`src/rtl/bky_pkg.sv`:
```
// Shared constants and majority voting for the BuckEye loader and chain shifter.
package bky_pkg;

  localparam int NWORDS    = 18;
  localparam int WORD_W    = 16;
  localparam int CHAIN_LEN = NWORDS * WORD_W;

  typedef enum logic [1:0] {
    ST_IDLE  = 2'd0,
    ST_FRAME = 2'd1,
    ST_DRAIN = 2'd2
  } frame_st_e;

  // Every control flop of the shifter lives in this struct so that one
  // register bank can be triplicated and voted as a unit.
  typedef struct packed {
    frame_st_e  st;
    logic [3:0] bit_idx;
    logic [4:0] word_cnt;
    logic [8:0] bit_cnt;
    logic       sticky;
    logic       set_done_q;
    logic       pend;
    logic       sdi;
    logic       busy;
    logic       rbk_vld;
    logic       load_err;
  } ctrl_t;

  function automatic logic maj3(input logic a, input logic b, input logic c);
    return (a & b) | (a & c) | (b & c);
  endfunction

  function automatic ctrl_t maj_ctrl(input ctrl_t a, input ctrl_t b, input ctrl_t c);
    return ctrl_t'((a & b) | (a & c) | (b & c));
  endfunction

endpackage

```
`src/rtl/bky_rbk_sreg.sv`:
```
// Readback shift register: one returned chain bit enters per BKY_CLK pulse.
module bky_rbk_sreg
  import bky_pkg::*;
(
  input  logic                 CLK,
  input  logic                 RST,
  input  logic                 cap_en,
  input  logic                 sdo,
  output logic [CHAIN_LEN-1:0] data
);

  // first bit returned ends up in the MSB once the whole chain has passed
  always_ff @(posedge CLK or posedge RST) begin
    if (RST)         data <= '0;
    else if (cap_en) data <= {data[CHAIN_LEN-2:0], sdo};
  end

endmodule

```
`src/rtl/bky_chain_shifter.sv`:
```
// BuckEye daisy-chain serialiser with readback capture and frame checking.
//
// state    | meaning
// ST_IDLE  | no frame open; waits for RDENA with SET_DONE low
// ST_FRAME | words are being shifted; watches for SET_DONE rising
// ST_DRAIN | last readback bit lands; status is published on exit
module bky_chain_shifter
  import bky_pkg::*;
(
  input  logic                 CLK,
  input  logic                 RST,
  input  logic [WORD_W-1:0]    DIN,
  input  logic                 RDENA,
  input  logic                 SHFT_ENA,
  input  logic                 SET_DONE,
  input  logic                 BKY_SDO,
  output logic                 BKY_SDI,
  output logic                 BKY_CLK,
  output logic [CHAIN_LEN-1:0] RBK_DATA,
  output logic                 RBK_VLD,
  output logic                 LOAD_ERR,
  output logic                 BUSY
);

  ctrl_t      q0, q1, q2, cur, nxt;
  frame_st_e  st_nxt;
  logic       in_frame, rd_start, sd_rise;
  logic [3:0] idx;
  logic [2:0] clk_r, clk_f;
  logic       r_v, f_v;

  assign cur      = maj_ctrl(q0, q1, q2);
  assign in_frame = (cur.st != ST_IDLE);
  assign rd_start = RDENA && !in_frame && !SET_DONE;
  assign sd_rise  = SET_DONE && !cur.set_done_q;

  // triplicated control register bank, all copies reloaded from the voted next value
  always_ff @(posedge CLK or posedge RST) begin
    if (RST) begin
      q0 <= '0;
      q1 <= '0;
      q2 <= '0;
    end else begin
      q0 <= nxt;
      q1 <= nxt;
      q2 <= nxt;
    end
  end

  // frame sequencing; SET_DONE outside a frame is ignored
  always_comb begin
    st_nxt = cur.st;
    case (cur.st)
      ST_IDLE:  if (rd_start) st_nxt = ST_FRAME;
      ST_FRAME: if (sd_rise)  st_nxt = ST_DRAIN;
      ST_DRAIN: st_nxt = ST_IDLE;
      default:  st_nxt = ST_IDLE;
    endcase
  end

  // counters, serial data and status; a same-cycle RDENA restarts the word before the shift
  always_comb begin
    nxt            = cur;
    nxt.st         = st_nxt;
    nxt.set_done_q = SET_DONE;
    nxt.pend       = SHFT_ENA;
    idx            = cur.bit_idx;
    if (RDENA) begin
      nxt.bit_idx = '0;
      idx         = '0;
      if (rd_start) begin
        nxt.busy     = 1'b1;
        nxt.rbk_vld  = 1'b0;
        nxt.load_err = 1'b0;
        nxt.bit_cnt  = '0;
        nxt.word_cnt = 5'd1;
        nxt.sticky   = 1'b0;
      end else if (in_frame && cur.word_cnt != 5'd31) begin
        nxt.word_cnt = cur.word_cnt + 5'd1;
      end
    end
    if (SHFT_ENA) begin
      nxt.sdi     = DIN[4'(WORD_W - 1) - idx];
      nxt.bit_idx = idx + 4'd1;
      if (in_frame && cur.bit_cnt != 9'd511) nxt.bit_cnt = cur.bit_cnt + 9'd1;
      if (RDENA || !in_frame) nxt.sticky = 1'b1;
    end
    if (cur.st == ST_DRAIN) begin
      nxt.busy     = 1'b0;
      nxt.rbk_vld  = 1'b1;
      nxt.load_err = (cur.bit_cnt != 9'(CHAIN_LEN)) ||
                     (cur.word_cnt != 5'(NWORDS)) || cur.sticky;
    end
  end

  assign r_v = maj3(clk_r[0], clk_r[1], clk_r[2]);
  assign f_v = maj3(clk_f[0], clk_f[1], clk_f[2]);

  // rising half: copying the falling flop returns BKY_CLK low at every rising edge
  always_ff @(posedge CLK or posedge RST) begin
    if (RST) clk_r <= '0;
    else     clk_r <= {3{f_v}};
  end

  // falling half: a pending shift makes the pair differ, raising BKY_CLK for half a cycle
  always_ff @(negedge CLK or posedge RST) begin
    if (RST) clk_f <= '0;
    else     clk_f <= {3{cur.pend ^ r_v}};
  end

  // outputs straight from voted flops; BKY_CLK is the XOR of two flops on opposite edges
  always_comb begin
    BKY_SDI  = cur.sdi;
    BKY_CLK  = f_v ^ r_v;
    RBK_VLD  = cur.rbk_vld;
    LOAD_ERR = cur.load_err;
    BUSY     = cur.busy;
  end

  bky_rbk_sreg u_rbk (
    .CLK    (CLK),
    .RST    (RST),
    .cap_en (cur.pend),
    .sdo    (BKY_SDO),
    .data   (RBK_DATA)
  );

endmodule

```
`config.mk`:
```
export PLATFORM = ihp-sg13g2
export DESIGN_NAME = bky_chain_shifter
export DESIGN_NICKNAME = d
export VERILOG_FILES = /design/src/rtl/bky_pkg.sv /design/src/rtl/bky_rbk_sreg.sv /design/src/rtl/bky_chain_shifter.sv
export SDC_FILE = /design/constraint.sdc
export NUM_CORES = 1
export LEC_CHECK = 0
export BUFFER_PORTS_ARGS = -buffer_cell sg13g2_buf_4
export CELL_PAD_IN_SITES_DETAIL_PLACEMENT = 1
export CELL_PAD_IN_SITES_GLOBAL_PLACEMENT = 1
export CORE_UTILIZATION = 41
export CTS_CLUSTER_DIAMETER = 100
export DETAILED_ROUTE_END_ITERATION = 16
export HOLD_SLACK_MARGIN = 0.05
export PLACE_DENSITY_LB_ADDON = 0.1
export SLEW_MARGIN = 20
export SYNTH_ARGS = -nofsm -noshare
export SYNTH_HDL_FRONTEND = slang
export SYNTH_SLANG_ARGS = --single-unit
```
`constraint.sdc`:
```
create_clock -name CLK -period 7.1 [get_ports CLK]
set_input_delay 1.42 -clock CLK [delete_from_list [all_inputs] [get_ports CLK]]
set_output_delay 1.42 -clock CLK [all_outputs]
set_load 0.02 [all_outputs]
```
# Word level (Yosys, flattened, before mapping)
# Cells that the tools add are included.
# W data, S select, Z words.
dict set report classes {
  shifts 0
  multipliers 0
  n_div 0
  order_cmp 1
  n_eq_ne 6
  reduce_logical 13
  add_sub_neg 4
  n_bitwise 15
  muxes 18
}
# cell n
set ops {}
lappend ops {{$or A27 B27 Y27} 2}
lappend ops {{$and A27 B27 Y27} 1}
lappend ops {{$mux W10} 2}
lappend ops {{$mux W19} 1}
lappend ops {{$ne A9 B9 Y1 const B} 2}
lappend ops {{$mux W5} 2}
lappend ops {{$ne A5 B5 Y1 const B} 2}
lappend ops {{$add A9 B1 Y9 const B} 1}
lappend ops {{$mux W3} 3}
lappend ops {{$mux W9} 1}
lappend ops {{$mux W4} 2}
lappend ops {{$and A1 B1 Y1} 6}
lappend ops {{$add A5 B1 Y5 const B} 1}
lappend ops {{$logic_and A1 B1 Y1} 5}
lappend ops {{$lt A4 B5 Y1 const B} 1}
lappend ops {{$add A4 B1 Y4 const B} 1}
lappend ops {{$bmux W1 S4} 1}
lappend ops {{$mux W2} 2}
lappend ops {{$or A1 B1 Y1} 4}
lappend ops {{$pmux W2 S2} 1}
lappend ops {{$sub A4 B4 Y4 const A} 1}
lappend ops {{$logic_not A1 Y1} 3}
lappend ops {{$logic_or A1 B1 Y1} 3}
lappend ops {{$mux W1} 3}
lappend ops {{other kinds (5)} 6}
dict set report word_totals {
  mem_bits_rw 0
  ff_bits 317
  mem_bits_ro 0
  n_memories 0
  latchBits 0
  word_cells 71
}

# Longest topological paths before layout
# Gate-level depths: netlist (run 1).
dict set report logic_depth {
  ltp_word 11
  ltp_mapped 8
  mapped_depth_nobuf 5
}

# Cells and area by module
# A second synthesis (run 1) with hierarchy kept.
dict set report unflattened {
  hier_cells 782
  hier_area_um2 23458.2
}
# mod seq_area_each_um2 area_per_inst_um2 n_inst cells_each
set modules_own_cells {}
lappend modules_own_cells {bky_rbk_sreg 14108.8 20660.6 1 609}
lappend modules_own_cells {bky_chain_shifter 1420.7 2797.7 1 173}

==> metrics.txt, run 1 <==
Startpoint Class=flip-flop; Top FF cell, synth=dfrbpq_1; Finish-stage setup viols=0; Die H=269.5 um; leakage=1709 nW; clock share of power=0.323; PD cells=around 150 nW/um2; Mapped Area=22550 um2; Int Power=~3.6 mW; max_cap viols=0; Worst-path clk slew=0.02 ns; number of remaining DRC errors=0; n_taps=0; TritonCTS clock tree=done; Final Net Count=1234; pin count of the biggest net entering global routing=9; DIE AREA=72650 um2; cell taking the most area after synthesis=dfrbpq_1; worst setup margin=1.336 ns; drt wl/cell=35.94 um; Layout area overhead=30.51%; Core Footprint=54010 um2; Via-to-Cell Ratio=slightly above 6; worst vdd ir=3086 uV; dpl hpwl=34.56 mm; synthesis-stage register bit count=317; clk_skew=0.02905 ns; I/O Buffers=approximately 310; dominant cells by area after synthesis=dfrbpq_1, mux2_1, buf_2, o21ai_1, a21oi_1; num rows=~60; most numerous cell in the Yosys netlist=dfrbpq_1; Starting Density=0.4176; Seq/Total Area, Yosys=0.6886; Overall Global Routing Usage=0.07798; clock latency on the worst-skew pair=0.32 ns; top-area cell type share of the netlist area=0.6886; P_sw=0.7153 mW; min-delay worst type=reg2reg; max-fanout violation count=0; Hold Path End=q2[6]; CTS Hold Buffers Added=0; post-route ant nets=0; clock sinks=317; Hold Crit Start=q2[6]; Clock Path Buffers=3; Post-Route Setup TNS=0 ns; Die W=269.5 um; syn nets=815; WL final=between 40 and 50 mm; leading cell types by count after synthesis=dfrbpq_1, mux2_1, buf_2, o21ai_1, nor2_1; FF-to-FF setup slack=between 3 and 4 ns; first drt pass iteration count=4; RR Endpoint=clk_f[0]; ANT cells=0; relative max-transition margin=0.8539; GP Congestion=0.5497; Seq pwr share=0.600; hold path depth=2; CTS root buffer=buf_8; post-synth cell types=30; post-CTS setup buffers=0; # IOs=315; worst reg2reg path depth=1; Cells after Synth=793; total CTS buffers=49; crit path capture type=output pin; Detailed Route Iter0 Violations=about 240; RR Startpoint=q2[4]; status=completed; Switching Share=0.1639; Final Hold Fails=0; Comb pwr share=0.077; Post-CTS Resized=0; htree depth=3; actual slew at the worst max-slew pin=0.3663 ns; Critical Path RT=5.68 ns; DR vias=~7300; vias in the first global route=between 8000 and 9000; RSZ-0062 raised after global routing=no; Pins Over Slew Limit=0; CP Class=reg2out; DP Worst Slack=1.638 ns; number of synthesis warnings=1; global-route wire length before repair=65.99 mm; global route overflow=0; mean area per synthesized cell=~28 um2; ratio of cells with drive above 1 in the final layout=0.3047; CP Max Fanout=2; Worst EP arrival=4.34 ns; antenna violations before repair=0
==> critical path: stages (launching register included) <==
cell	delay [ns]
dfrbpq_1	0.18
xor2_1	0.15
buf_4	0.14
==> state kept, by name, summed over array words and instances (netlist names) <==
register and flops:
clk_f 1, clk_r 1, q2 27, u_rbk.data 288
==> metrics by stage <==
stage	std cells	hold slack, ns	cell area (um2)	util	total power [mW]
floorplan	793	0.2631	22560	-	2.817
global placement	1161	0.2910	27380	0.5070	2.982
detailed placement	1161	0.2992	27380	0.5070	2.985
CTS	1211	0.3071	29430	0.5449	4.397
global route	1211	0.3179	29430	0.5449	4.490
finish	1211	0.3048	29430	0.5449	4.365
==> final cells by class <==
type,count,area (um2)
fillers,3013,24580
flip-flops and latches,317,15530
multi-input cells,418,6497
repair buffers,415,5291
clock buffers,50,2050
inverters,10,59.88
clock inverters,1,5.443
==> logic make-up (layout without fill, tap and decap cells) <==
| kind of cell | Yosys count | after routing | synth area share |
|---|---|---|---|
| muxes | 291 | 291 | 0.2350 |
| buffers and inverters | 58 | 476 | 0.02333 |
| DFF | 317 | 317 | 0.6886 |
| xor gates and xnor gates | 6 | 6 | 0.003862 |
| and+or+nand+nor | 80 | 80 | 0.03146 |
| AOI/OAI and AO/OA | 41 | 41 | 0.01778 |
==> how the worst max path moves through the flow <==
stage                     endpoint  cells after the start  startpoint  slack (ns)
after floorplan           clk_f[0]                      1         RST        0.54
after global placement     BKY_CLK                      2    clk_f[0]        1.64
after global routing       BKY_CLK                      2    clk_f[0]        1.23
after detailed placement   BKY_CLK                      2    clk_f[0]        1.64
final                      BKY_CLK                      2    clk_f[0]        1.34
after CTS                  BKY_CLK                      2    clk_f[0]        1.27
==> layout by cell type, fill, tap and decap left out, types with 3 or more instances in the layout <==
cell type,netlist,routed
a21o_1,3,3
a21oi_1,15,15
and2_1,3,3
buf_1,13,101
buf_16,0,40
buf_4,1,314
buf_8,4,10
dfrbpq_1,317,317
inv_1,11,10
mux2_1,290,290
nand2_1,16,16
nand2b_1,7,7
nand3_1,9,9
nand4_1,4,4
nor2_1,17,17
nor2b_1,4,4
nor3_1,3,3
nor4_1,6,6
o21ai_1,19,19
or2_1,4,4
xor2_1,5,5
==> power groups by stage <==
stage                     sequential, mW  combinational (mW)  clock [mW]
after global placement              2.64               0.341     0.00105
after global routing                2.63               0.364        1.49
after CTS                           2.62               0.345        1.43
final                               2.62               0.336        1.41
after floorplan                     2.66               0.154     0.00105
after detailed placement            2.64               0.343     0.00105
==> metal layers <==
metal,wire (um),share of wire,GRT usage,up-vias
Metal1,-,-,-,3898
Metal2,22230,0.51,0.1807,3377
Metal3,20940,0.48,0.1351,29
Metal4,273,0.0063,0,2
Metal5,90,0.0021,0,-
(Power assumes the default switching activity.)
==> run 2, diff against run 1 <==
- ABC_AREA: default -> 1
- CORE_UTILIZATION: 41 -> 45
- clock period: 7.1 -> 5.6 ns (I/O delays scaled with it)
==> run 2 against run 1 <==
  * Die area is 8.3% lower
  * Worst hold slack got worse by 0.024 ns
  * Power is 35% higher
  * Critical path depth stayed put
  * Register-to-register slack lost 0.66 ns
  * Global-route usage rose by 0.68 points
  * Sequential power rose by 33%
  * Setup slack lost 0.45 ns
  * Core utilization is 5.8 points higher
  * Cell count is 1.5% higher
  * Critical path type unchanged
  * Largest power group unchanged
==> metrics.txt, run 2 <==
Layout area overhead=31.45%; CP Class=reg2out; P_sw=1.022 mW (+43%); total power=5.881 mW (+35%); clock share of power=0.304 (-0.019); global route overflow=0 (unchanged); Int Power=4.857 mW (+33%); leakage=1386 nW (-19%); actual slew at the worst max-slew pin=0.3474 ns (-0.01896 ns); Cells after Synth=801 (+1.0%); Die W=258.1 um (-4.2%); Post-CTS Resized=0 (unchanged); syn nets=823 (+0.98%); n_taps=0 (unchanged); I/O Buffers=314 (unchanged); Filler Cell Count=2606 (-14%); drt wl/cell=35.72 um (-0.61%); Die H=258.1 um (-4.2%); ratio of cells with drive above 1 in the final layout=0.3027 (-0.002022); GP Congestion=0.5611 (+2.1%); PD cells=199.7 nW/um2 (+35%); Seq pwr share=0.591 (-0.009); clk_skew=0.03567 ns (+0.006620 ns); htree depth=3 (unchanged); synthesis-stage register bit count=317 (unchanged); cell taking the most area after synthesis=dfrbpq_1; number of remaining DRC errors=0 (unchanged); number of synthesis warnings=1 (unchanged); max-fanout violation count=0 (unchanged); dpl hpwl=35.01 mm (+1.3%); WL final=43.91 mm (+0.87%); post-synth cell types=25 (-17%); leading cell types by count after synthesis=dfrbpq_1, mux2_1, nand2_1, buf_1, inv_1; Starting Density=0.4587 (+0.04115); DR vias=7345 (+0.53%); CTS root buffer=buf_8; hold slack=0.2805 ns (-0.02423 ns); most common cell after layout, fill and taps aside=dfrbpq_1; max reg flops=288 (unchanged); crit path capture type=output pin; global-route wire length before repair=65.56 mm (-0.65%); mux share of post-synthesis cell area=0.2301 (-0.004943); Top FF cell, synth=dfrbpq_1; max_cap viols=0 (unchanged); Seq/Total Area, Yosys=0.6933 (+0.004741); Clock Path Buffers=3 (unchanged); worst vdd ir=1956 uV (-37%); Mapped Area=22400 um2 (-0.68%); DP Worst Slack=1.223 ns (-0.4153 ns); Finish-stage setup viols=0 (unchanged); post-synthesis simple-gate area fraction=0.04228 (+0.01083); total CTS buffers=49 (unchanged); Overall Global Routing Usage=0.08483 (+0.006850); status=completed; Regs by FF count=u_rbk.data x288, q2 x27; vias in the first global route=8454 (+0.71%); TritonCTS clock tree=done; relative max-transition margin=0.8615 (+0.007562); antenna violations before repair=0 (unchanged); clock latency on the worst-skew pair=0.33 ns (about the same); Critical Path RT=4.48 ns (-1.20 ns); post-CTS setup buffers=0 (unchanged); dominant cells by area after synthesis=dfrbpq_1, mux2_1, nand2_1, buf_1, nand2b_1; Core Footprint=48830 um2 (-9.6%); Switching Share=0.1738 (+0.009940); RSZ-0062 raised after global routing=no; num rows=58 (-4.9%); Post-Route Setup TNS=0 ns (unchanged); Pins Over Slew Limit=0 (unchanged); ANT cells=0 (unchanged); final core occ=0.6030 (+0.05805); worst setup margin=0.8866 ns (-0.4493 ns); # IOs=315 (unchanged); Final Hold Fails=0 (unchanged); first drt pass iteration count=4 (unchanged); Comb pwr share=0.105 (+0.028); Top reg by flops=u_rbk.data; post-synthesis xor/xnor area fraction=0.004536 (+0.0006746); DIE AREA=66620 um2 (-8.3%); CP Max Fanout=2 (unchanged); post-route ant nets=0 (unchanged); largest family of logic cells by synthesized area=multiplexers; top-area cell type share of the netlist area=0.6933 (+0.004741); pin count of the biggest net entering global routing=9 (unchanged); Worst EP arrival=3.59 ns (-0.75 ns); Worst-path clk slew=0.03 ns (about the same); Startpoint Class=flip-flop; commonest cells after routing, fill and taps aside=dfrbpq_1, buf_4, mux2_1; CTS Hold Buffers Added=0 (unchanged); clock sinks=317 (unchanged); post-synthesis compound-gate area fraction=0.01029 (-0.007492); min-delay worst type=reg2reg; Detailed Route Iter0 Violations=242 (-0.82%); Final Net Count=1252 (+1.5%); mean area per synthesized cell=27.96 um2 (-1.7%); Via-to-Cell Ratio=5.976 (-0.94%); most numerous cell in the Yosys netlist=dfrbpq_1
run 2: changes by cell type in the layout (fill, tap and decap cells not counted), moves of 8 or more:
cell and change:
nand3_1 +8, nand2b_1 +11, nor2_1 -8, nand2_1 +20, o21ai_1 -9, inv_1 +14
run 2: power groups by stage:
| stage | Combinational, mW | Clock, mW | Sequential (mW) |
|---|---|---|---|
| after detailed placement | 0.628 | 0.00133 | 3.51 |
| after floorplan | 0.243 | 0.00133 | 3.57 |
| after CTS | 0.629 | 1.81 | 3.48 |
| after global placement | 0.616 | 0.00133 | 3.51 |
| after global routing | 0.663 | 1.88 | 3.50 |
| final | 0.616 | 1.79 | 3.48 |
run 2: cell families after synthesis:
logic type                Yosys count
and+or+nand+nor                   107
buffers and inverters              62
DFF                               317
xor gates and xnor gates            7
muxes                             284
AOI/OAI and AO/OA                  24
run 2: path summary, 6_finish.rpt:
| check | depth (start not counted) | from | slack [ns] | endpoint |
|---|---|---|---|---|
| max in group asynchronous | 2 | RST | 1.76 | clk_f[0] |
| hold reg to reg | 1 | q2[24] | 0.28 | q2[24] |
| setup reg to reg | 1 | q2[4] | 2.35 | clk_f[0] |
| setup / recovery | 2 | clk_f[0] | 0.89 | BKY_CLK |
| hold / removal | 1 | q2[24] | 0.28 | q2[24] |
| min in group asynchronous | 2 | RST | 1.05 | u_rbk.data[49] |
run 2: layer usage:
metal / vias to the layer above / wire [um] / GRT usage
Metal1: 3926 / - / -
Metal2: 3407 / 22330 / 0.1906
Metal3: 12 / 21540 / 0.1517
Metal4: 0 / 34 / 0
Metal5: - / 0 / 0
run 2: worst max-delay path: stages (launching register included):
cell and delay [ns]:
dfrbpq_1 0.19, xor2_1 0.14, buf_4 0.14
run 2: cell type report:
type	count	area [um2]	area share
sequential	317	15530	0.5274
multi-input combinational	422	6432	0.2184
timing repair buffer	414	5284	0.1794
clock buffer	50	2050	0.06963
inverter	25	143.3	0.004868
clock inverter	1	5.443	0.0001849
run 2: stage by stage:
step / area [um2] / cells
2_1_floorplan: 22400 / 801
3_3_place_gp: 27390 / 1179
3_5_place_dp: 27390 / 1179
4_1_cts: 29440 / 1229
5_1_grt: 29440 / 1229
6_report: 29440 / 1229
==> run 3, diff against run 2 <==
- ABC_AREA: 1 -> 0
- clock period: 5.6 -> 4.65 ns (I/O delays scaled with it)
==> run 3 against run 2 <==
  * Core utilization hardly changed
  * Critical endpoint unchanged
  * Global-route usage decreased by 0.078 points
  * Critical path depth unchanged
==> metrics.txt, run 3 (synthesis gave the netlist of run 1 again) <==
status=completed; DIE AREA=67010 um2 (+0.59%); Post-CTS Resized=0 (unchanged); antenna violations before repair=0 (unchanged); Detailed Route Iter0 Violations=242 (unchanged); pin count of the biggest net entering global routing=9 (unchanged); clock latency on the worst-skew pair=0.33 ns (about the same); CP Max Fanout=2 (unchanged); Routed Metal3 length=20.79 mm (-3.5%); clock share of power=0.323 (+0.019); Critical Path RT=3.72 ns (-0.76 ns); footprint of the multi-input gates=6497 um2 (+1.0%); final core occ=0.6027 (about the same); actual slew at the worst max-slew pin=0.3414 ns (-0.005964 ns); Final Hold Fails=0 (unchanged); post-route ant nets=0 (unchanged); max_cap viols=0 (unchanged); WL Metal4=83 um (+140%); CP Class=reg2out; Finish-stage setup viols=0 (unchanged); DP Worst Slack=1.004 ns (-0.2188 ns); max reg flops=288 (unchanged); Int Power=5.570 mW (+15%); DR vias=7374 (+0.39%); ratio of cells with drive above 1 in the final layout=0.3030 (about the same); RSZ-0062 raised after global routing=no; total CTS buffers=49 (unchanged); Layout area overhead=30.76%; htree depth=3 (unchanged); leakage=1392 nW (+0.44%); dpl hpwl=34.94 mm (-0.19%); clock sinks=317 (unchanged); Switching Share=0.1629 (-0.01092); min-delay worst type=reg2reg; Overall Global Routing Usage=0.08405 (-0.0007761); hold slack=0.2931 ns (+0.01251 ns); num rows=58 (unchanged); Worst-path clk slew=0.03 ns (about the same); Starting Density=0.4609 (+0.002165); CTS root buffer=buf_8; Via-to-Cell Ratio=6.054 (+1.3%); relative max-transition margin=0.8638 (+0.002379); TritonCTS clock tree=done; Post-Route Setup TNS=0 ns (unchanged); Worst EP arrival=3.06 ns (-0.53 ns); vias in the first global route=8312 (-1.7%); WL final=43.67 mm (-0.55%); Filler Cell Count=2591 (-0.58%); Startpoint Class=flip-flop; routed length on Metal2=22.79 mm (+2.1%); Die W=258.9 um (+0.30%); Top reg by flops=u_rbk.data; Die H=258.9 um (+0.30%); FF/Latch Area=15530 um2 (unchanged); ANT cells=0 (unchanged); CTS Hold Buffers Added=0 (unchanged); Final Net Count=1241 (-0.88%); Seq pwr share=0.601 (+0.010); number of remaining DRC errors=0 (unchanged); most common cell after layout, fill and taps aside=dfrbpq_1; worst vdd ir=3875 uV (+98%); global route overflow=0 (unchanged); Comb pwr share=0.076 (-0.029); worst setup margin=0.6635 ns (-0.2232 ns); Regs by FF count=u_rbk.data x288, q2 x27; max-fanout violation count=0 (unchanged); # IOs=315 (unchanged); first drt pass iteration count=4 (unchanged); commonest cells after routing, fill and taps aside=dfrbpq_1, buf_4, mux2_1; Clock Path Buffers=3 (unchanged); P_sw=1.084 mW (+6.1%); I/O Buffers=314 (unchanged); Core Footprint=48930 um2 (+0.22%); global-route wire length before repair=65.24 mm (-0.48%); uppermost routed layer=Metal4; post-CTS setup buffers=0 (unchanged); crit path capture type=output pin; drt wl/cell=35.85 um (+0.35%); clk_skew=0.03135 ns (-0.004321 ns); PD cells=225.7 nW/um2 (+13%); Pins Over Slew Limit=0 (unchanged); GP Congestion=0.5562 (-0.87%); n_taps=0 (unchanged)
[run 3: cell types whose count changed in the layout (fill, tap and decap cells not counted), sizes merged, moves of 6 or more]
cell,before,now
nand3,17,9
nand2,38,16
nand2b,19,7
a21oi,10,17
mux2,284,290
o21ai,10,19
nor2,10,19
inv,26,11
nand4,10,4
buf,464,472
[run 3: stage by stage]
stage | cells | area [um2] | power [mW]
floorplan | 793 | 22570 | 4.295
global placement | 1168 | 27440 | 4.542
detailed placement | 1168 | 27440 | 4.550
CTS | 1218 | 29490 | 6.696
global route | 1218 | 29490 | 6.830
finish | 1218 | 29490 | 6.656
[run 3: routing by layer]
layer,vias to the layer above,GRT usage
Metal1,3925,-
Metal2,3431,0.1952
Metal3,18,0.1453
Metal4,0,0
Metal5,-,0
[run 3: final timing paths]
kind | start | endpoint | slack, ns | cells past startpoint
worst max-delay path | clk_f[0] | BKY_CLK | 0.66 | 2
worst min-delay path | q2[0] | q2[0] | 0.29 | 2
worst max register to register | clk_r[0] | clk_f[0] | 1.93 | 1
worst min register to register | q2[0] | q2[0] | 0.29 | 2
max in group asynchronous | RST | clk_f[0] | 1.51 | 2
min in group asynchronous | RST | u_rbk.data[115] | 0.83 | 2
[run 3: layout make-up]
class                      instances  area share
timing repair buffer             422      0.1811
clock buffer                      50     0.06952
clock inverter                     1   0.0001846
multi-input combinational        418      0.2203
sequential                       317      0.5266
inverter                          10    0.002276
[run 3: critical path, stage by stage (launching register included)]
cell and delay [ns]:
dfrbpq_1 0.18, xor2_1 0.11, buf_4 0.11
[run 3: power by group through the flow]
| stage | clock [mW] | sequential (mW) | combinational (mW) |
|---|---|---|---|
| CTS | 2.17 | 4.00 | 0.517 |
| finish | 2.15 | 4.00 | 0.507 |
| floorplan | 0.00160 | 4.06 | 0.235 |
| detailed placement | 0.00160 | 4.03 | 0.515 |
| global route | 2.27 | 4.02 | 0.545 |
| global placement | 0.00160 | 4.03 | 0.510 |
